This design was run with a modified .lib file in place of the original IHP SG13G2 PDK's. Gate delays, capacitances and power were changed (see the excerpt below), so these are not the results of the original IHP SG13G2. The PDK's .lef, .gds and wire RC files are unchanged.

### config.mk
export PLATFORM = ihp-sg13g2
export DESIGN_NAME = matrix_op_arbiter_flat
export DESIGN_NICKNAME = d
export VERILOG_FILES = /design/src/rtl/matrix_pkg.sv /design/src/rtl/matrix_op_arbiter_if.sv /design/src/rtl/matrix_op_arbiter_rr_arbiter.sv /design/src/rtl/matrix_op_arbiter.sv /design/src/flat_wrapper.sv
export SDC_FILE = /design/constraint.sdc
export NUM_CORES = 1
export LEC_CHECK = 0
export ABC_CLOCK_PERIOD_IN_PS = 1350
export CAP_MARGIN = 0
export CORE_AREA = 35 35 322 325
export CTS_BUF_LIST = sg13g2_buf_4 sg13g2_buf_8 sg13g2_buf_16
export DETAILED_ROUTE_END_ITERATION = 10
export DIE_AREA = 0 0 357 360
export DONT_BUFFER_PORTS = 1
export HOLD_SLACK_MARGIN = 0.05
export LIB_FILES = /design/modified/sg13g2_stdcell_typ_1p20V_25C.lib
export MAX_ROUTING_LAYER = Metal4
export PLACE_DENSITY = 0.6
export REMOVE_ABC_BUFFERS = 1
export SYNTH_ARGS = -nofsm -noshare
export SYNTH_HDL_FRONTEND = slang
export SYNTH_HIERARCHICAL = 1
export SYNTH_SLANG_ARGS = --single-unit
### constraint.sdc
create_clock -name clk_i -period 1.35 [get_ports clk_i]
set_clock_uncertainty 0.2 [all_clocks]
set_input_delay 0.27 -clock clk_i [delete_from_list [all_inputs] [get_ports clk_i]]
set_output_delay 0.27 -clock clk_i [all_outputs]
set_load 0.005 [all_outputs]
### src/rtl/matrix_pkg.sv
// rtl/matrix_pkg.sv - shared constants, element offset helper and controller state encoding
package matrix_pkg;

  localparam int DATA_W  = 8;
  localparam int DIM_MAX = 5;
  localparam int MAT_W   = DIM_MAX * DIM_MAX * DATA_W;

  typedef enum logic [1:0] {
    IDLE = 2'd0,
    EXEC = 2'd1,
    RESP = 2'd2
  } state_e;

  // Bit offset of element (i,j) in a packed row-major matrix.
  function automatic int elem_offset(input int i, input int j);
    return (i * DIM_MAX + j) * DATA_W;
  endfunction

endpackage

### src/rtl/matrix_op_arbiter_if.sv
// rtl/matrix_op_arbiter_if.sv - requester, response and unit-side signals of the shared matrix unit
interface matrix_op_arbiter_if #(
  parameter int N_REQ = 2
);
  import matrix_pkg::*;

  logic [N_REQ-1:0]       req;
  logic [3*N_REQ-1:0]     req_m;
  logic [3*N_REQ-1:0]     req_n;
  logic [MAT_W*N_REQ-1:0] req_mat;
  logic [N_REQ-1:0]       grant;
  logic [N_REQ-1:0]       resp_valid;
  logic [N_REQ-1:0]       resp_ready;
  logic [2:0]             resp_m;
  logic [2:0]             resp_n;
  logic [MAT_W-1:0]       resp_mat;
  logic                   resp_err;
  logic                   busy;
  logic [2:0]             u_m_in;
  logic [2:0]             u_n_in;
  logic [MAT_W-1:0]       u_mat_in;
  logic [2:0]             u_m_out;
  logic [2:0]             u_n_out;
  logic [MAT_W-1:0]       u_mat_out;
  logic                   u_valid;

  // master: requesters plus the matrix unit; slave: the arbiter
  modport master (
    output req, req_m, req_n, req_mat, resp_ready,
    output u_m_out, u_n_out, u_mat_out, u_valid,
    input  grant, resp_valid, resp_m, resp_n, resp_mat, resp_err, busy,
    input  u_m_in, u_n_in, u_mat_in
  );

  modport slave (
    input  req, req_m, req_n, req_mat, resp_ready,
    input  u_m_out, u_n_out, u_mat_out, u_valid,
    output grant, resp_valid, resp_m, resp_n, resp_mat, resp_err, busy,
    output u_m_in, u_n_in, u_mat_in
  );

endinterface

### src/rtl/matrix_op_arbiter_rr_arbiter.sv
// rtl/matrix_op_arbiter_rr_arbiter.sv - combinational round-robin pick starting after last_owner
module rr_arbiter #(
  parameter int N_REQ = 2,
  parameter int IDX_W = $clog2(N_REQ)
) (
  input  logic [N_REQ-1:0] req_i,
  input  logic [IDX_W-1:0] last_owner_i,
  output logic [N_REQ-1:0] winner_o,
  output logic [IDX_W-1:0] winner_idx_o
);

  logic found;

  always_comb begin
    winner_o     = '0;
    winner_idx_o = '0;
    found        = 1'b0;
    for (int s = 1; s <= N_REQ; s++) begin
      for (int k = 0; k < N_REQ; k++) begin
        if (!found && req_i[k] && (k == (int'(last_owner_i) + s) % N_REQ)) begin
          found           = 1'b1;
          winner_o[k]     = 1'b1;
          winner_idx_o    = IDX_W'(k);
        end
      end
    end
  end

endmodule

### src/rtl/matrix_op_arbiter.sv
// rtl/matrix_op_arbiter.sv - shares one combinational matrix unit among N_REQ requesters
// Round-robin grant, operand latch, fixed settle wait, then a valid/ready response to the owner.
module matrix_op_arbiter #(
  parameter int N_REQ         = 2,
  parameter int SETTLE_CYCLES = 1
) (
  input  logic               clk_i,
  input  logic               reset_i,
  matrix_op_arbiter_if.slave bus
);
  import matrix_pkg::*;

  localparam int               IDX_W     = $clog2(N_REQ);
  localparam int               CNT_W     = $clog2(SETTLE_CYCLES + 1);
  localparam logic [CNT_W-1:0] CNT_LAST  = CNT_W'(SETTLE_CYCLES - 1);
  localparam logic [IDX_W-1:0] OWNER_RST = IDX_W'(N_REQ - 1);

  state_e           state_q, state_d;
  logic [CNT_W-1:0] cnt_q, cnt_d;
  logic [IDX_W-1:0] owner_q, owner_d;
  logic [N_REQ-1:0] grant_q, grant_d;
  logic [N_REQ-1:0] resp_valid_q, resp_valid_d;
  logic [2:0]       u_m_q, u_m_d, u_n_q, u_n_d;
  logic [MAT_W-1:0] u_mat_q, u_mat_d;
  logic [2:0]       resp_m_q, resp_m_d, resp_n_q, resp_n_d;
  logic [MAT_W-1:0] resp_mat_q, resp_mat_d;
  logic             resp_err_q, resp_err_d;

  logic [N_REQ-1:0] win_oh;
  logic [IDX_W-1:0] win_idx;
  logic [N_REQ-1:0] owner_oh;
  logic [2:0]       sel_m, sel_n;
  logic [MAT_W-1:0] sel_mat;
  logic             owner_ready;

  rr_arbiter #(.N_REQ(N_REQ), .IDX_W(IDX_W)) u_rr (
    .req_i        (bus.req),
    .last_owner_i (owner_q),
    .winner_o     (win_oh),
    .winner_idx_o (win_idx)
  );

  always_comb begin
    sel_m    = '0;
    sel_n    = '0;
    sel_mat  = '0;
    owner_oh = '0;
    for (int k = 0; k < N_REQ; k++) begin
      if (win_oh[k]) begin
        sel_m   = bus.req_m[3*k +: 3];
        sel_n   = bus.req_n[3*k +: 3];
        sel_mat = bus.req_mat[MAT_W*k +: MAT_W];
      end
      if (owner_q == IDX_W'(k)) begin
        owner_oh[k] = 1'b1;
      end
    end
  end

  assign owner_ready = |(bus.resp_ready & owner_oh);

  always_comb begin
    state_d      = state_q;
    cnt_d        = cnt_q;
    owner_d      = owner_q;
    grant_d      = '0;
    resp_valid_d = resp_valid_q;
    u_m_d        = u_m_q;
    u_n_d        = u_n_q;
    u_mat_d      = u_mat_q;
    resp_m_d     = resp_m_q;
    resp_n_d     = resp_n_q;
    resp_mat_d   = resp_mat_q;
    resp_err_d   = resp_err_q;
    case (state_q)
      IDLE: begin
        if (|bus.req) begin
          u_m_d   = sel_m;
          u_n_d   = sel_n;
          u_mat_d = sel_mat;
          owner_d = win_idx;
          grant_d = win_oh;
          cnt_d   = '0;
          state_d = EXEC;
        end
      end
      EXEC: begin
        cnt_d = cnt_q + 1'b1;
        if (cnt_q == CNT_LAST) begin
          resp_m_d   = bus.u_m_out;
          resp_n_d   = bus.u_n_out;
          resp_mat_d = bus.u_mat_out;
          resp_err_d = ~bus.u_valid;
          state_d    = RESP;
        end
      end
      RESP: begin
        // First RESP cycle raises valid; the handshake can only land once valid is visible.
        if (resp_valid_q == '0) begin
          resp_valid_d = owner_oh;
        end else if (owner_ready) begin
          resp_valid_d = '0;
          state_d      = IDLE;
        end
      end
      default: state_d = IDLE;
    endcase
  end

  always_ff @(posedge clk_i) begin
    if (reset_i) begin
      state_q      <= IDLE;
      cnt_q        <= '0;
      owner_q      <= OWNER_RST;
      grant_q      <= '0;
      resp_valid_q <= '0;
      u_m_q        <= '0;
      u_n_q        <= '0;
      u_mat_q      <= '0;
      resp_m_q     <= '0;
      resp_n_q     <= '0;
      resp_mat_q   <= '0;
      resp_err_q   <= 1'b0;
    end else begin
      state_q      <= state_d;
      cnt_q        <= cnt_d;
      owner_q      <= owner_d;
      grant_q      <= grant_d;
      resp_valid_q <= resp_valid_d;
      u_m_q        <= u_m_d;
      u_n_q        <= u_n_d;
      u_mat_q      <= u_mat_d;
      resp_m_q     <= resp_m_d;
      resp_n_q     <= resp_n_d;
      resp_mat_q   <= resp_mat_d;
      resp_err_q   <= resp_err_d;
    end
  end

  assign bus.grant      = grant_q;
  assign bus.resp_valid = resp_valid_q;
  assign bus.resp_m     = resp_m_q;
  assign bus.resp_n     = resp_n_q;
  assign bus.resp_mat   = resp_mat_q;
  assign bus.resp_err   = resp_err_q;
  assign bus.busy       = (state_q != IDLE);
  assign bus.u_m_in     = u_m_q;
  assign bus.u_n_in     = u_n_q;
  assign bus.u_mat_in   = u_mat_q;

endmodule

### src/flat_wrapper.sv
// flat-port wrapper written by rule: the top's interface ports become plain ports
module matrix_op_arbiter_flat import matrix_pkg::*;
#(
  parameter int N_REQ         = 2,
  parameter int SETTLE_CYCLES = 1
)
  (clk_i, reset_i, bus_req, bus_req_m, bus_req_n, bus_req_mat, bus_resp_ready, bus_u_m_out, bus_u_n_out, bus_u_mat_out, bus_u_valid, bus_grant, bus_resp_valid, bus_resp_m, bus_resp_n, bus_resp_mat, bus_resp_err, bus_busy, bus_u_m_in, bus_u_n_in, bus_u_mat_in);
  matrix_op_arbiter_if #(.N_REQ(N_REQ)) bus_i ();
  input  logic clk_i;
  input  logic reset_i;
  input wire logic [$bits(bus_i.req)-1:0] bus_req;
  input wire logic [$bits(bus_i.req_m)-1:0] bus_req_m;
  input wire logic [$bits(bus_i.req_n)-1:0] bus_req_n;
  input wire logic [$bits(bus_i.req_mat)-1:0] bus_req_mat;
  input wire logic [$bits(bus_i.resp_ready)-1:0] bus_resp_ready;
  input wire logic [$bits(bus_i.u_m_out)-1:0] bus_u_m_out;
  input wire logic [$bits(bus_i.u_n_out)-1:0] bus_u_n_out;
  input wire logic [$bits(bus_i.u_mat_out)-1:0] bus_u_mat_out;
  input wire logic [$bits(bus_i.u_valid)-1:0] bus_u_valid;
  output wire logic [$bits(bus_i.grant)-1:0] bus_grant;
  output wire logic [$bits(bus_i.resp_valid)-1:0] bus_resp_valid;
  output wire logic [$bits(bus_i.resp_m)-1:0] bus_resp_m;
  output wire logic [$bits(bus_i.resp_n)-1:0] bus_resp_n;
  output wire logic [$bits(bus_i.resp_mat)-1:0] bus_resp_mat;
  output wire logic [$bits(bus_i.resp_err)-1:0] bus_resp_err;
  output wire logic [$bits(bus_i.busy)-1:0] bus_busy;
  output wire logic [$bits(bus_i.u_m_in)-1:0] bus_u_m_in;
  output wire logic [$bits(bus_i.u_n_in)-1:0] bus_u_n_in;
  output wire logic [$bits(bus_i.u_mat_in)-1:0] bus_u_mat_in;
  assign bus_i.req = bus_req;
  assign bus_i.req_m = bus_req_m;
  assign bus_i.req_n = bus_req_n;
  assign bus_i.req_mat = bus_req_mat;
  assign bus_i.resp_ready = bus_resp_ready;
  assign bus_i.u_m_out = bus_u_m_out;
  assign bus_i.u_n_out = bus_u_n_out;
  assign bus_i.u_mat_out = bus_u_mat_out;
  assign bus_i.u_valid = bus_u_valid;
  assign bus_grant = bus_i.grant;
  assign bus_resp_valid = bus_i.resp_valid;
  assign bus_resp_m = bus_i.resp_m;
  assign bus_resp_n = bus_i.resp_n;
  assign bus_resp_mat = bus_i.resp_mat;
  assign bus_resp_err = bus_i.resp_err;
  assign bus_busy = bus_i.busy;
  assign bus_u_m_in = bus_i.u_m_in;
  assign bus_u_n_in = bus_i.u_n_in;
  assign bus_u_mat_in = bus_i.u_mat_in;
  matrix_op_arbiter #(.N_REQ(N_REQ), .SETTLE_CYCLES(SETTLE_CYCLES)) u_core (.clk_i(clk_i), .reset_i(reset_i), .bus(bus_i));
endmodule
### ihp-sg13g2_excerpts/config.mk
# Excerpt of ihp-sg13g2/config.mk
# The design's config.mk overrides what is set with ?=.
export DONT_USE_CELLS += \
sg13g2_lgcp_1 \
sg13g2_sighold \
sg13g2_slgcp_1 \
sg13g2_dfrbp_2
export IO_PLACER_V ?= Metal2
export IO_PLACER_H ?= Metal3
export CORE_MARGIN ?= 17.5
export PLACE_DENSITY ?= 0.65
export MIN_ROUTING_LAYER    ?= Metal2
export MAX_ROUTING_LAYER    ?= Metal5
### ihp-sg13g2_excerpts/tech.lef
# Excerpt of ihp-sg13g2/lef/sg13g2_tech.lef
LAYER Metal2
  TYPE ROUTING ;
  DIRECTION VERTICAL ;
  PITCH 0.48 ;
  WIDTH 0.20 ;
END Metal2
LAYER Metal3
  TYPE ROUTING ;
  DIRECTION HORIZONTAL ;
  PITCH 0.42 ;
  WIDTH 0.20 ;
END Metal3
LAYER Metal4
  TYPE ROUTING ;
  DIRECTION VERTICAL ;
  PITCH 0.48 ;
  WIDTH 0.20 ;
END Metal4
LAYER Metal5
  TYPE ROUTING ;
  DIRECTION HORIZONTAL ;
  PITCH 0.42 ;
  WIDTH 0.20 ;
END Metal5
# Excerpt of ihp-sg13g2/lef/sg13g2_stdcell.lef
SITE CoreSite
  CLASS CORE ;
  SIZE 0.48 BY 3.78 ;
END CoreSite
### ihp-sg13g2_excerpts/setRC.tcl
# Excerpt of ihp-sg13g2/setRC.tcl
# Resistance in kohm and capacitance in pF, per um of wire. Final timing uses extracted values instead.
set_layer_rc -layer Metal2 -resistance 2.53519E-03 -capacitance 1.69121E-04
set_layer_rc -layer Metal3 -resistance 1.54329E-03 -capacitance 1.82832E-04
set_layer_rc -layer Metal4 -resistance 6.31424E-04 -capacitance 1.66454E-04
set_layer_rc -layer Metal5 -resistance 6.84051E-04 -capacitance 8.57431E-05
set_wire_rc -signal -resistance 2.07259E-03 -capacitance 1.73072E-04
set_wire_rc -clock -resistance 2.48603E-03 -capacitance 1.44812E-04
### ihp-sg13g2_excerpts/modified/cells.lib
/* modified .lib (not the original values) */
/* An excerpt, not the whole library; the values are the modified ones that the flow read. Cells:
   for some kinds of gate, the type with the most instances after synthesis of the first run. Some
   cells of the worst setup path after synthesis of the first run are included. Delay tables are
   given for some arcs of that path, cut to the rows and columns near its slews and loads. Where
   several tables fit an arc's edges, the slowest sets its delay; tables that set no delay on this
   path are left out. The other tables are samples, cut to their first index points. Everything else
   is left out. */
/* /design/modified/sg13g2_stdcell_typ_1p20V_25C.lib (modified) */
library (sg13g2_stdcell_typ_1p20V_25C) {
  delay_model : table_lookup;
  capacitive_load_unit (1,pf);
  leakage_power_unit : "1pW";
  time_unit : "1ns";
  voltage_unit : "1V";
  nom_voltage : 1.2;
  power_lut_template (POWER_7x7ds1) {
    variable_1 : input_transition_time;
    variable_2 : total_output_net_capacitance;
  }
  lu_table_template (TIMING_DELAY_7x7ds1) {
    variable_1 : input_net_transition;
    variable_2 : total_output_net_capacitance;
  }
  power_lut_template (passive_POWER_7x1ds1) {
    variable_1 : input_transition_time;
  }
  cell (sg13g2_a21oi_1) {
    area : 9.072;
    cell_leakage_power : 116.767;
    pin (Y) {
      direction : "output";
      function : "!((A1*A2)+B1)";
      internal_power () {
        related_pin : "B1";
        rise_power (POWER_7x7ds1) {
          index_1 ("0.0186, 0.0966, 0.174");
          index_2 ("0.001, 0.0234, 0.039");
          values ( \
            "0.00240321, 0.0028827, 0.00283847", \
            "0.00233951, 0.00261601, 0.00266748", \
            "0.00250454, 0.00253398, 0.00259774" \
          );
        }
      }
    }
    pin (A1) {
      direction : "input";
      capacitance : 0.00262211;
    }
    pin (A2) {
      direction : "input";
      capacitance : 0.00265306;
    }
    pin (B1) {
      direction : "input";
      capacitance : 0.00250411;
    }
  }
  cell (sg13g2_a22oi_1) {
    area : 10.8486;
    pin (Y) {
      direction : "output";
      function : "!((A1*A2)+(B1*B2))";
      timing () {
        related_pin : "B1";
        timing_sense : negative_unate;
        timing_type : combinational;
        when : "(A1 * !A2)";
        cell_fall (TIMING_DELAY_7x7ds1) {
          index_1 ("0.0186, 0.0966");
          index_2 ("0.001, 0.0234, 0.039");
          values ( \
            "0.0432184, 0.145775, 0.216086", \
            "0.0715813, 0.186753, 0.257883" \
          );
        }
      }
    }
    pin (A1) {
      direction : "input";
      capacitance : 0.00270014;
    }
    pin (A2) {
      direction : "input";
      capacitance : 0.00269325;
    }
    pin (B1) {
      direction : "input";
      capacitance : 0.00264295;
    }
    pin (B2) {
      direction : "input";
      capacitance : 0.00262339;
    }
  }
  cell (sg13g2_and2_1) {
    area : 9.072;
    cell_leakage_power : 111.464;
    pin (X) {
      direction : "output";
      function : "(A*B)";
      timing () {
        related_pin : "A";
        timing_sense : positive_unate;
        timing_type : combinational;
        cell_rise (TIMING_DELAY_7x7ds1) {
          index_1 ("0.0186, 0.0966, 0.174");
          index_2 ("0.001, 0.0234, 0.039");
          values ( \
            "0.0583418, 0.118872, 0.157331", \
            "0.0866687, 0.148056, 0.186447", \
            "0.105258, 0.167372, 0.205962" \
          );
        }
      }
    }
    pin (A) {
      direction : "input";
      capacitance : 0.00249171;
    }
    pin (B) {
      direction : "input";
      capacitance : 0.0024854;
    }
  }
  cell (sg13g2_buf_1) {
    area : 7.2576;
    pin (X) {
      direction : "output";
      function : "A";
      timing () {
        related_pin : "A";
        timing_sense : positive_unate;
        timing_type : combinational;
        cell_fall (TIMING_DELAY_7x7ds1) {
          index_1 ("0.0186, 0.0966, 0.174");
          index_2 ("0.001, 0.0234");
          values ( \
            "0.0347809, 0.0712081", \
            "0.0564177, 0.0938098", \
            "0.0695779, 0.107886" \
          );
        }
      }
    }
    pin (A) {
      direction : "input";
      capacitance : 0.00233129;
    }
  }
  cell (sg13g2_buf_2) {
    area : 9.072;
    cell_leakage_power : 112.558;
    pin (X) {
      direction : "output";
      function : "A";
      timing () {
        related_pin : "A";
        timing_sense : positive_unate;
        timing_type : combinational;
        cell_rise (TIMING_DELAY_7x7ds1) {
          index_1 ("0.0186, 0.0966");
          index_2 ("0.001, 0.0468, 0.078");
          values ( \
            "0.0370051, 0.0832933, 0.112178", \
            "0.0617155, 0.108717, 0.13757" \
          );
        }
      }
    }
    pin (A) {
      direction : "input";
      capacitance : 0.00269784;
    }
  }
  cell (sg13g2_buf_4) {
    area : 14.5152;
    pin (X) {
      direction : "output";
      function : "A";
      timing () {
        related_pin : "A";
        timing_sense : positive_unate;
        timing_type : combinational;
        cell_rise (TIMING_DELAY_7x7ds1) {
          index_1 ("0.0186, 0.0966");
          index_2 ("0.001, 0.0936");
          values ( \
            "0.0467694, 0.0966715", \
            "0.0742909, 0.124974" \
          );
        }
      }
    }
    pin (A) {
      direction : "input";
      capacitance : 0.00381321;
    }
  }
  cell (sg13g2_dfrbpq_1) {
    area : 48.9888;
    cell_leakage_power : 367.572;
    pin (Q) {
      direction : "output";
      function : "IQ";
      timing () {
        related_pin : "CLK";
        timing_sense : non_unate;
        timing_type : rising_edge;
        cell_rise (TIMING_DELAY_7x7ds1) {
          index_1 ("0.0186, 0.0966");
          index_2 ("0.001, 0.0234, 0.039");
          values ( \
            "0.192264, 0.272514, 0.325793", \
            "0.238476, 0.319433, 0.372855" \
          );
        }
      }
    }
    pin (CLK) {
      direction : "input";
      capacitance : 0.00301895;
      internal_power () {
        rise_power (passive_POWER_7x1ds1) {
          index_1 ("0.0186, 0.0966, 0.174");
          values ( \
            "0.0151341, 0.0146049, 0.0146411" \
          );
        }
      }
    }
    pin (D) {
      direction : "input";
      capacitance : 0.00154739;
    }
    pin (RESET_B) {
      direction : "input";
      capacitance : 0.00554446;
    }
    ff (IQ,IQN) {
      clear : "RESET_B'";
      clocked_on : "CLK";
      next_state : "D";
    }
  }
  cell (sg13g2_inv_1) {
    area : 5.4432;
    cell_leakage_power : 54.1828;
    pin (Y) {
      direction : "output";
      function : "!(A)";
      timing () {
        related_pin : "A";
        timing_sense : negative_unate;
        timing_type : combinational;
        cell_rise (TIMING_DELAY_7x7ds1) {
          index_1 ("0.0186, 0.0966");
          index_2 ("0.001, 0.0234, 0.039");
          values ( \
            "0.0222099, 0.0916887, 0.138388", \
            "0.0430201, 0.137569, 0.186129" \
          );
        }
      }
    }
    pin (A) {
      direction : "input";
      capacitance : 0.0030395;
    }
  }
  cell (sg13g2_mux2_1) {
    area : 18.144;
    cell_leakage_power : 120.706;
    pin (X) {
      direction : "output";
      function : "(!S*A0)+(S*A1)";
      timing () {
        related_pin : "A0";
        timing_sense : positive_unate;
        timing_type : combinational;
        cell_rise (TIMING_DELAY_7x7ds1) {
          index_1 ("0.0186, 0.0966");
          index_2 ("0.001, 0.0234, 0.039");
          values ( \
            "0.0832059, 0.157582, 0.204333", \
            "0.120608, 0.195335, 0.242187" \
          );
        }
      }
    }
    pin (A0) {
      direction : "input";
      capacitance : 0.00228005;
    }
    pin (A1) {
      direction : "input";
      capacitance : 0.00236538;
    }
    pin (S) {
      direction : "input";
      capacitance : 0.00414125;
    }
  }
  cell (sg13g2_nand2_1) {
    area : 7.2576;
    cell_leakage_power : 56.8719;
    pin (Y) {
      direction : "output";
      function : "!(A*B)";
      timing () {
        related_pin : "A";
        timing_sense : negative_unate;
        timing_type : combinational;
        cell_rise (TIMING_DELAY_7x7ds1) {
          index_1 ("0.0186, 0.0966");
          index_2 ("0.001, 0.0234, 0.039");
          values ( \
            "0.0224908, 0.0859917, 0.128795", \
            "0.0432685, 0.128218, 0.172548" \
          );
        }
      }
      internal_power () {
        related_pin : "B";
        rise_power (POWER_7x7ds1) {
          index_1 ("0.0186, 0.0966");
          index_2 ("0.001, 0.0234");
          values ( \
            "0.00297313, 0.00319801", \
            "0.00274062, 0.00299052" \
          );
        }
      }
    }
    pin (A) {
      direction : "input";
      capacitance : 0.00230874;
    }
    pin (B) {
      direction : "input";
      capacitance : 0.0023825;
    }
  }
  cell (sg13g2_nor2_1) {
    area : 7.2576;
    cell_leakage_power : 78.7773;
    pin (Y) {
      direction : "output";
      function : "!(A+B)";
    }
    pin (A) {
      direction : "input";
      capacitance : 0.00346638;
    }
    pin (B) {
      direction : "input";
      capacitance : 0.00332773;
    }
  }
  cell (sg13g2_nor2b_1) {
    area : 9.072;
    pin (Y) {
      direction : "output";
      function : "!(A+!B_N)";
      timing () {
        related_pin : "A";
        timing_sense : negative_unate;
        timing_type : combinational;
        cell_rise (TIMING_DELAY_7x7ds1) {
          index_1 ("0.0186, 0.0966, 0.174");
          index_2 ("0.001, 0.0234");
          values ( \
            "0.0250786, 0.119342", \
            "0.0413604, 0.144386", \
            "0.0501376, 0.168129" \
          );
        }
      }
    }
    pin (A) {
      direction : "input";
      capacitance : 0.00333277;
    }
    pin (B_N) {
      direction : "input";
      capacitance : 0.00258316;
    }
  }
  cell (sg13g2_o21ai_1) {
    area : 9.072;
    cell_leakage_power : 69.652;
    pin (Y) {
      direction : "output";
      function : "!((A1+A2)*B1)";
      timing () {
        related_pin : "A2";
        timing_sense : negative_unate;
        timing_type : combinational;
        cell_rise (TIMING_DELAY_7x7ds1) {
          index_1 ("0.0186, 0.0966");
          index_2 ("0.001, 0.0234, 0.039");
          values ( \
            "0.0643322, 0.238, 0.35611", \
            "0.0966871, 0.277191, 0.395688" \
          );
        }
      }
    }
    pin (A1) {
      direction : "input";
      capacitance : 0.00323669;
    }
    pin (A2) {
      direction : "input";
      capacitance : 0.00320698;
    }
    pin (B1) {
      direction : "input";
      capacitance : 0.00308124;
    }
  }
  cell (sg13g2_or2_1) {
    area : 9.072;
    cell_leakage_power : 85.0223;
    pin (X) {
      direction : "output";
      function : "(A+B)";
      timing () {
        related_pin : "A";
        timing_sense : positive_unate;
        timing_type : combinational;
        cell_rise (TIMING_DELAY_7x7ds1) {
          index_1 ("0.0186, 0.0966, 0.174");
          index_2 ("0.001, 0.0234");
          values ( \
            "0.049039, 0.106437", \
            "0.0813714, 0.139224", \
            "0.102222, 0.160832" \
          );
        }
      }
    }
    pin (A) {
      direction : "input";
      capacitance : 0.00207375;
    }
    pin (B) {
      direction : "input";
      capacitance : 0.00192958;
    }
  }
  cell (sg13g2_tiehi) {
    area : 7.2576;
    cell_leakage_power : 30.775;
    pin (L_HI) {
      direction : "output";
      function : "1";
    }
  }
}
Results with the modified .lib:
# ---- Use of the excerpt's cells after synthesis of the first run
# cell n total_area_um2
set synth_cell_usage {}
lappend synth_cell_usage {nand2_1 619 4492.5}
lappend synth_cell_usage {dfrbpq_1 421 20624.3}
lappend synth_cell_usage {a21oi_1 210 1905.1}
lappend synth_cell_usage {a22oi_1 208 2256.5}
lappend synth_cell_usage {o21ai_1 208 1887.0}
lappend synth_cell_usage {buf_2 66 598.8}
lappend synth_cell_usage {buf_1 51 370.1}
lappend synth_cell_usage {buf_4 17 246.8}
lappend synth_cell_usage {nor2_1 6 43.5}
lappend synth_cell_usage {and2_1 4 36.3}
lappend synth_cell_usage {inv_1 4 21.8}
lappend synth_cell_usage {nor2b_1 2 18.1}
lappend synth_cell_usage {mux2_1 1 18.1}
lappend synth_cell_usage {or2_1 1 9.1}
lappend synth_cell_usage {tiehi 1 7.3}
lappend synth_cell_usage {{other types (8)} 43 847.3}
lappend synth_cell_usage {{all cells} 1862 33382.5}

# ---- Worst setup path after synthesis of the first run, arc by arc
# Ideal clock, no wire load.
dict set report synth_launch {
  kind {input to register}
  input_arrival_ns 0.2700
}
# cell arc edges input_slew_ns output_load_pF cell_delay_ns out_arrival_ns
set synth_arcs {}
lappend synth_arcs {a21oi_1 {A2 -> Y} {rise -> fall} 0.0000 0.0053 0.0600 0.3300}
lappend synth_arcs {buf_1 {A -> X} {fall -> fall} 0.0681 0.0087 0.0612 0.3912}
lappend synth_arcs {buf_8 {A -> X} {fall -> fall} 0.0251 0.0247 0.0492 0.4404}
lappend synth_arcs {nor2b_1 {A -> Y} {fall -> rise} 0.0165 0.0040 0.0371 0.4775}
lappend synth_arcs {buf_4 {A -> X} {rise -> rise} 0.0368 0.0344 0.0713 0.5488}
lappend synth_arcs {buf_8 {A -> X} {rise -> rise} 0.0339 0.0276 0.0486 0.5974}
lappend synth_arcs {buf_2 {A -> X} {rise -> rise} 0.0184 0.0276 0.0638 0.6613}
lappend synth_arcs {a22oi_1 {B1 -> Y} {rise -> fall} 0.0440 0.0030 0.0621 0.7234}
lappend synth_arcs {o21ai_1 {A2 -> Y} {fall -> rise} 0.0596 0.0015 0.0856 0.8090}
dict set report synth_path_end {
  t_arrival_ns 0.8090
  t_required_ns 0.9899
  setup_slack_ns 0.1809
}

Results with the modified .lib:
==> metrics.yaml, run 1 <==
seq_area_frac_synth: 0.618
setup_viol: 49
holdCritPathClass: "primary input to flop"
rr_worst_depth: 11
yosys_most_used_dff: "dfrbpq_1"
via_per_inst: 6.49
gp_congestion: 0.983
ios: 1043
die_y_um: 360
post-place-ws_ps: -349
worst_slack_ps: -77.0
cts.clk_slew.worst_paths_ps: 20
cp.required_ps: 1150
netlist_area_um2: 33400
placementRows: 75
crit_type: "flop to flop"
crit_buf_inv: 6
violations: "negative hold slack, max-fanout violations, negative setup slack"
synth_commonest_cells: "nand2_1, dfrbpq_1, a21oi_1, a22oi_1, o21ai_1"
clock-sinks: 421
drive_gt1_frac: 0.0958
rsz0062_at_grt: "true"
setup.worst_path.start_class: "flop"
synth_area_leader_cell: "dfrbpq_1"
status: "finished, violations left"
detail_route.wl_per_cell_um: 52.5
worst_path_most_repeated_cell: "buf_8"
worst-path-stages: 11
vias: 18500
grt_overflow: 0
antenna_found_initial: 1
die_area_um2: 129000
crit_fanout: 8
drv_fanout: 2
drv_slew: 0
max_stage_delay_ps: 210
yosysUniqueCellTypes: 23
metal2_usage: 0.284
end_kind: "flop"
synth_warnings: 5
cts_buffers: 62
grt_pass1_wl_um: 192000
path_cells: "buf_1 > nand2b_1 > and2_1 > nor2b_2 > buf_8 > buf_1 > buf_8 > buf_8 > buf_2 > a22oi_1 > o21ai_1"
clk_path_buf_depth: 3
irDropWorstVdd_mv: 22.0
dp_hpwl_um: 120000
remaining_drc_errors: 0
post-route-period-util: 1.06
holdWs_ps: -1.54
syn_avg_cell_area_um2: 17.9
grt_max_degree: 216
drt_iter0_drc: 1991
wirelength_um: 150000
yosys-top-cells-area: "dfrbpq_1, nand2_1, a22oi_1"
metal4_usage: 0.00514
path_delay_family: "buffers and inverters"
antenna_left: 0
core_um2: 81200
die_w_um: 357
arrival_ps: 1230
cellLeakagePower_nw: 1450
clock_latency_ps: 180
fin_crit_ps: 1430
max_slew_margin: 0.898
cpMaxStageDelayCell: "dfrbpq_1"
grt_pass1_vias: 18000
grt_util_metal3: 0.274
finalNetCount: 3474
syn_inst: 1862
drtPass1Iterations: 5
cts_htree_levels: 3
drv_cap: 0
hold_depth: 1
busiest_layer: "Metal2"
cts_tree: "done"
worst_slew_pin_slew_ps: 257
globalRouteTotalUtil: 0.194
numPortBuffers: 0
power_density_nw_per_um2: 982
cts-root-buf: "buf_16"
post-synth-top-count-cell: "nand2_1"
ys_ff_latch: 421
max_freq_mhz: 701
start_util: 0.411
hold_violations: 1
netlist.area_leader.share: 0.618
n_tap_cell: 0
areaGrowthSynthToFinish_pct: 41.2
==> stage by stage <==
step / utilization / total power, W / setup TNS, ps / instances / cell area, µm²
2_1_floorplan: - / 0.0281 / -1666830 / 2118 / 34500
3_3_place_gp: 0.467 / 0.0301 / -2510 / 2437 / 37900
4_1_cts: 0.568 / 0.0457 / -1220 / 2820 / 46200
5_1_grt: 0.580 / 0.0471 / -12290 / 2852 / 47100
6_report: 0.580 / 0.0463 / -826 / 2852 / 47100
3_5_place_dp: 0.467 / 0.0303 / -15450 / 2442 / 38000
==> final cells by class <==
cell class	count	area (µm²)
Antenna cell	1	5.44
Clock buffer	66	2970
Fill cell	3952	34100
Inverter	4	21.8
Multi-Input combinational cell	1272	10800
Sequential cell	421	20600
Tie cell	421	3060
Timing Repair Buffer	667	9600
==> path summary, 6_finish.rpt <==
check                                   start                              endpoint  slack [ps]
setup reg to reg  u_core/owner_q$_SDFFE_PP1P_  u_core/bus.u_mat_in[59]$_SDFFE_PP0P_         -80
hold / removal                        reset_i  u_core/bus.resp_mat[70]$_SDFFE_PP0P_          -2
hold reg to reg     u_core/cnt_q$_SDFFE_PP0P_        u_core/state_q[0]$_SDFFE_PP0P_         150
setup / recovery  u_core/owner_q$_SDFFE_PP1P_  u_core/bus.u_mat_in[59]$_SDFFE_PP0P_         -80
==> metal layers <==
layer,wire (µm),share of wire
Metal2,60600,0.40
Metal3,81400,0.54
Metal4,7800,0.052
Metal5,0,0
==> cell families after synthesis <==
kind of cell,count (synthesis),synth area share
buffers and inverters,168,0.0583
AND/OR/NAND/NOR,644,0.142
flip-flops,421,0.618
AO/OA/AOI/OAI,627,0.182
other,1,0.000217
multiplexers,1,0.000544
==> worst register-to-register path: stages, from the launching register on <==
cell and delay [ps]:
dfrbpq_1 210, buf_1 50, nand2b_1 60, and2_1 80, nor2b_2 90, buf_8 70, buf_1 60, buf_8 50
buf_8 50, buf_2 50, a22oi_1 110, o21ai_1 150
==> report_power, final <==
group	switching, W	total [W]	internal [W]
combinational	0.00220	0.00517	0.00297
clock	0.00395	0.0146	0.0107
sequential	0.00104	0.0265	0.0254
total	0.00720	0.0463	0.0391
==> state kept, by name, indices dropped and copies added (netlist names) <==
signal,count
u_core/bus.u_n_in,3
u_core/bus.resp_err,1
u_core/bus.resp_m,3
u_core/bus.grant,2
u_core/bus.resp_n,3
u_core/bus.resp_valid,2
u_core/owner_q,1
u_core/bus.u_m_in,3
u_core/bus.u_mat_in,200
u_core/bus.resp_mat,200
u_core/cnt_q,1
u_core/state_q,2
==> cell usage in the layout, fill, tap and decap left out <==
| cell type | instances |
|---|---|
| nand2_1 | 618 |
| tiehi | 421 |
| dfrbpq_1 | 420 |
| dlygate4sd3_1 | 311 |
| a22oi_1 | 208 |
| o21ai_1 | 208 |
| a21oi_1 | 206 |
| buf_1 | 161 |
| buf_2 | 84 |
| buf_16 | 83 |
| buf_8 | 48 |
| buf_4 | 46 |
| nor2_1 | 6 |
| a21oi_2 | 5 |
| inv_1 | 4 |
| and2_1 | 4 |
| nor2b_2 | 3 |
| nor3_1 | 3 |
| nor4_1 | 2 |
| nand2b_1 | 2 |
| antennanp | 1 |
| nor2_2 | 1 |
| or2_1 | 1 |
| nand3b_1 | 1 |
| nand2b_2 | 1 |
| nand2_2 | 1 |
| nor2b_1 | 1 |
| mux2_1 | 1 |
| dfrbpq_2 | 1 |
==> timing repair <==
item	in CTS	in global routing
pin swaps	31	110
gates resized for setup	27	75
setup buffers	9	28
endpoints found under the setup margin	147	259
hold buffers	304	8
hold endpoints to repair	273	65
Note: power is estimated with default switching activity, not from simulation.
==> run 2, diff against run 1 <==
--- a/config.mk
+++ b/config.mk
@@ -16,8 +16,10 @@
 export LIB_FILES = /design/modified/sg13g2_stdcell_typ_1p20V_25C.lib
 export MAX_ROUTING_LAYER = Metal4
 export PLACE_DENSITY = 0.6
+export RECOVER_POWER = 50
 export REMOVE_ABC_BUFFERS = 1
 export SYNTH_ARGS = -nofsm -noshare
 export SYNTH_HDL_FRONTEND = slang
 export SYNTH_HIERARCHICAL = 1
 export SYNTH_SLANG_ARGS = --single-unit
+export TNS_END_PERCENT = 30
Results with the modified .lib:
==> run 2 against run 1 <==
Against the previous run: the flow finishes with violations (max-fanout violations, negative setup slack); global-route usage barely moved; sequential share of layout area rose by 0.29 points; largest power group unchanged; largest cell class unchanged; first-iteration DRC count rose by 3.1%; critical path type unchanged; via count barely moved.
==> metrics.yaml, run 2 (synthesized netlist as in run 1, its figures left out) <==
cp.required_ps: 1150  # about the same
grt_pass1_vias: 17900  # -0.067%
grt_util_metal3: 0.274  # about the same
rsz0062_at_grt: "true"
irDropWorstVdd_mv: 21.2  # -3.3%
worstHoldStart: "reset_i"
final_cells: 2844  # -0.28%
busiest_layer: "Metal2"
final_common_cell: "nand2_1"
path_delay_family: "buffers and inverters"
path_cells: "buf_1 > nand2b_1 > and2_1 > nor2b_2 > buf_8 > buf_1 > buf_8 > buf_8 > buf_2 > a22oi_1 > o21ai_1"
comb_power_share: 0.110  # -0.002
crit_fanout: 8  # unchanged
cts_htree_levels: 3  # unchanged
drv_fanout: 1  # -1
post-route-period-util: 1.06  # +0.00200
detail_route.wl_per_cell_um: 52.5  # about the same
areaGrowthSynthToFinish_pct: 40.2
drv_slew: 0  # unchanged
final_cell_mix: "nand2_1, tiehi, dfrbpq_1"
setup_viol: 50  # +2.0%
finalNetCount: 3465  # -0.26%
wirelength_um: 149000  # -0.23%
end_kind: "flop"
holdCritPathClass: "primary input to flop"
post-place-ws_ps: -349  # unchanged
drtPass1Iterations: 5  # unchanged
grt_pass1_wl_um: 192000  # about the same
crit_type: "flop to flop"
clock_latency_ps: 180  # about the same
antenna_found_initial: 2  # +1
fin_crit_ps: 1430  # +2.70 ps
die_w_um: 357  # unchanged
timing.rr.start: "u_core/owner_q$_SDFFE_PP1P_"
ios: 1043  # unchanged
cellLeakagePower_nw: 1450  # +0.15%
cts_tree: "done"
status: "finished, violations left"
vias: 18500  # +0.059%
wirelength_metal2_um: 60500  # about the same
worst_slew_pin_slew_ps: 266  # +9.17 ps
core_um2: 81200  # unchanged
drive_gt1_frac: 0.0954  # -0.000400
dpl.cell_count: 2442  # unchanged
seqPwrFrac: 0.573  # about the same
clock-sinks: 421  # unchanged
globalRouteTotalUtil: 0.194  # about the same
remaining_drc_errors: 0  # unchanged
worst_slack_ps: -79.7  # -2.70 ps
critPathLaunch: "u_core/owner_q$_SDFFE_PP1P_"
die_y_um: 360  # unchanged
power_switching_w: 0.00721  # +0.13%
nFillCells: 4001  # +1.2%
p_int_w: 0.0390  # -0.28%
dr_wl_metal4_um: 7760  # -0.49%
cpMaxStageDelayCell: "dfrbpq_1"
cts.clk_slew.worst_paths_ps: 20  # about the same
arrival_ps: 1230  # about the same
drv_cap: 0  # unchanged
max_stage_delay_ps: 210  # about the same
gp_congestion: 0.983  # unchanged
cts_buffers: 62  # unchanged
max_freq_mhz: 699  # -0.19%
grt_overflow: 0  # unchanged
setup.worst_path.start_class: "flop"
die_area_um2: 129000  # unchanged
grt_max_degree: 216  # unchanged
violations: "max-fanout violations, negative setup slack"
hold_violations: 0  # -1
n_tap_cell: 0  # unchanged
clk_path_buf_depth: 3  # unchanged
crit_buf_inv: 6  # unchanged
antenna_left: 0  # unchanged
power.share.clock: 0.317  # about the same
netSwitchingFraction: 0.156  # +0.000533
via_per_inst: 6.51  # +0.34%
start_util: 0.411  # unchanged
cts-root-buf: "buf_16"
drt_iter0_drc: 2053  # +3.1%
max_slew_margin: 0.894  # -0.00366
dr_wl_metal3_um: 81100  # -0.29%
numPortBuffers: 0  # unchanged
placementRows: 75  # unchanged
power_density_nw_per_um2: 986  # +0.44%
worst_path_most_repeated_cell: "buf_8"
dp_hpwl_um: 120000  # unchanged
metal4_usage: 0.00507  # -0.0000642
metal2_usage: 0.284  # about the same
## run 2: worst paths after layout
check | to | slack, ps | depth (start not counted)
setup reg to reg | u_core/bus.u_mat_in[59]$_SDFFE_PP0P_ | -80 | 11
setup / recovery | u_core/bus.u_mat_in[59]$_SDFFE_PP0P_ | -80 | 11
hold reg to reg | u_core/state_q[0]$_SDFFE_PP0P_ | 150 | 2
hold / removal | u_core/bus.resp_mat[181]$_SDFFE_PP0P_ | 5 | 1
## run 2: cell type report
cell class	count	area, µm²	area share
flip-flops and latches	421	20600	0.441
multi-input cells	1272	10900	0.232
repair buffers	658	9280	0.198
tie cells	421	3060	0.0653
clock buffers	66	2970	0.0635
inverters	4	21.8	0.000465
diodes	2	10.9	0.000233
## run 2: worst register-to-register path, stage delays in order (launching register included)
cell and delay [ps]:
dfrbpq_1 210, buf_1 50, nand2b_1 60, and2_1 80, nor2b_2 90, buf_8 70, buf_1 60, buf_8 50
buf_8 50, buf_2 50, a22oi_1 110, o21ai_1 150
## run 2: timing repair
item | 4_1_cts | 5_1_grt
pin swaps | 28 | 88
hold buffers | 304 | 7
resized for setup | 24 | 60
setup buffers | 8 | 18
endpoints found under the setup margin | 147 | 256
endpoints found under the hold margin | 273 | 69
## run 2: through the flow
stage               utilization  hold slack [ps]  TNS (ps)  total power (W)  cell area (µm²)
CTS                       0.568            -1.22     -1210           0.0457            46100
floorplan                     -              116  -1666830           0.0281            34500
finish                    0.576             4.55     -1140           0.0462            46800
global route              0.576             24.3    -11740           0.0470            46800
detailed placement        0.467              146    -15450           0.0303            38000
global placement          0.467              137     -2510           0.0301            37900
## run 2: per-layer routing
metal | vias up | part of all wire
Metal5 | - | 0
Metal4 | 0 | 0.052
Metal3 | 1143 | 0.54
Metal2 | 9070 | 0.41
Metal1 | 8308 | -
## run 2: power by group through the flow
stage / Clock, W / Sequential, W / Combinational (W)
final: 0.0146 / 0.0265 / 0.00506
after global routing: 0.0150 / 0.0266 / 0.00536
after CTS: 0.0146 / 0.0265 / 0.00458
after detailed placement: 0 / 0.0266 / 0.00365
after global placement: 0 / 0.0266 / 0.00355
after floorplan: 0 / 0.0259 / 0.00219
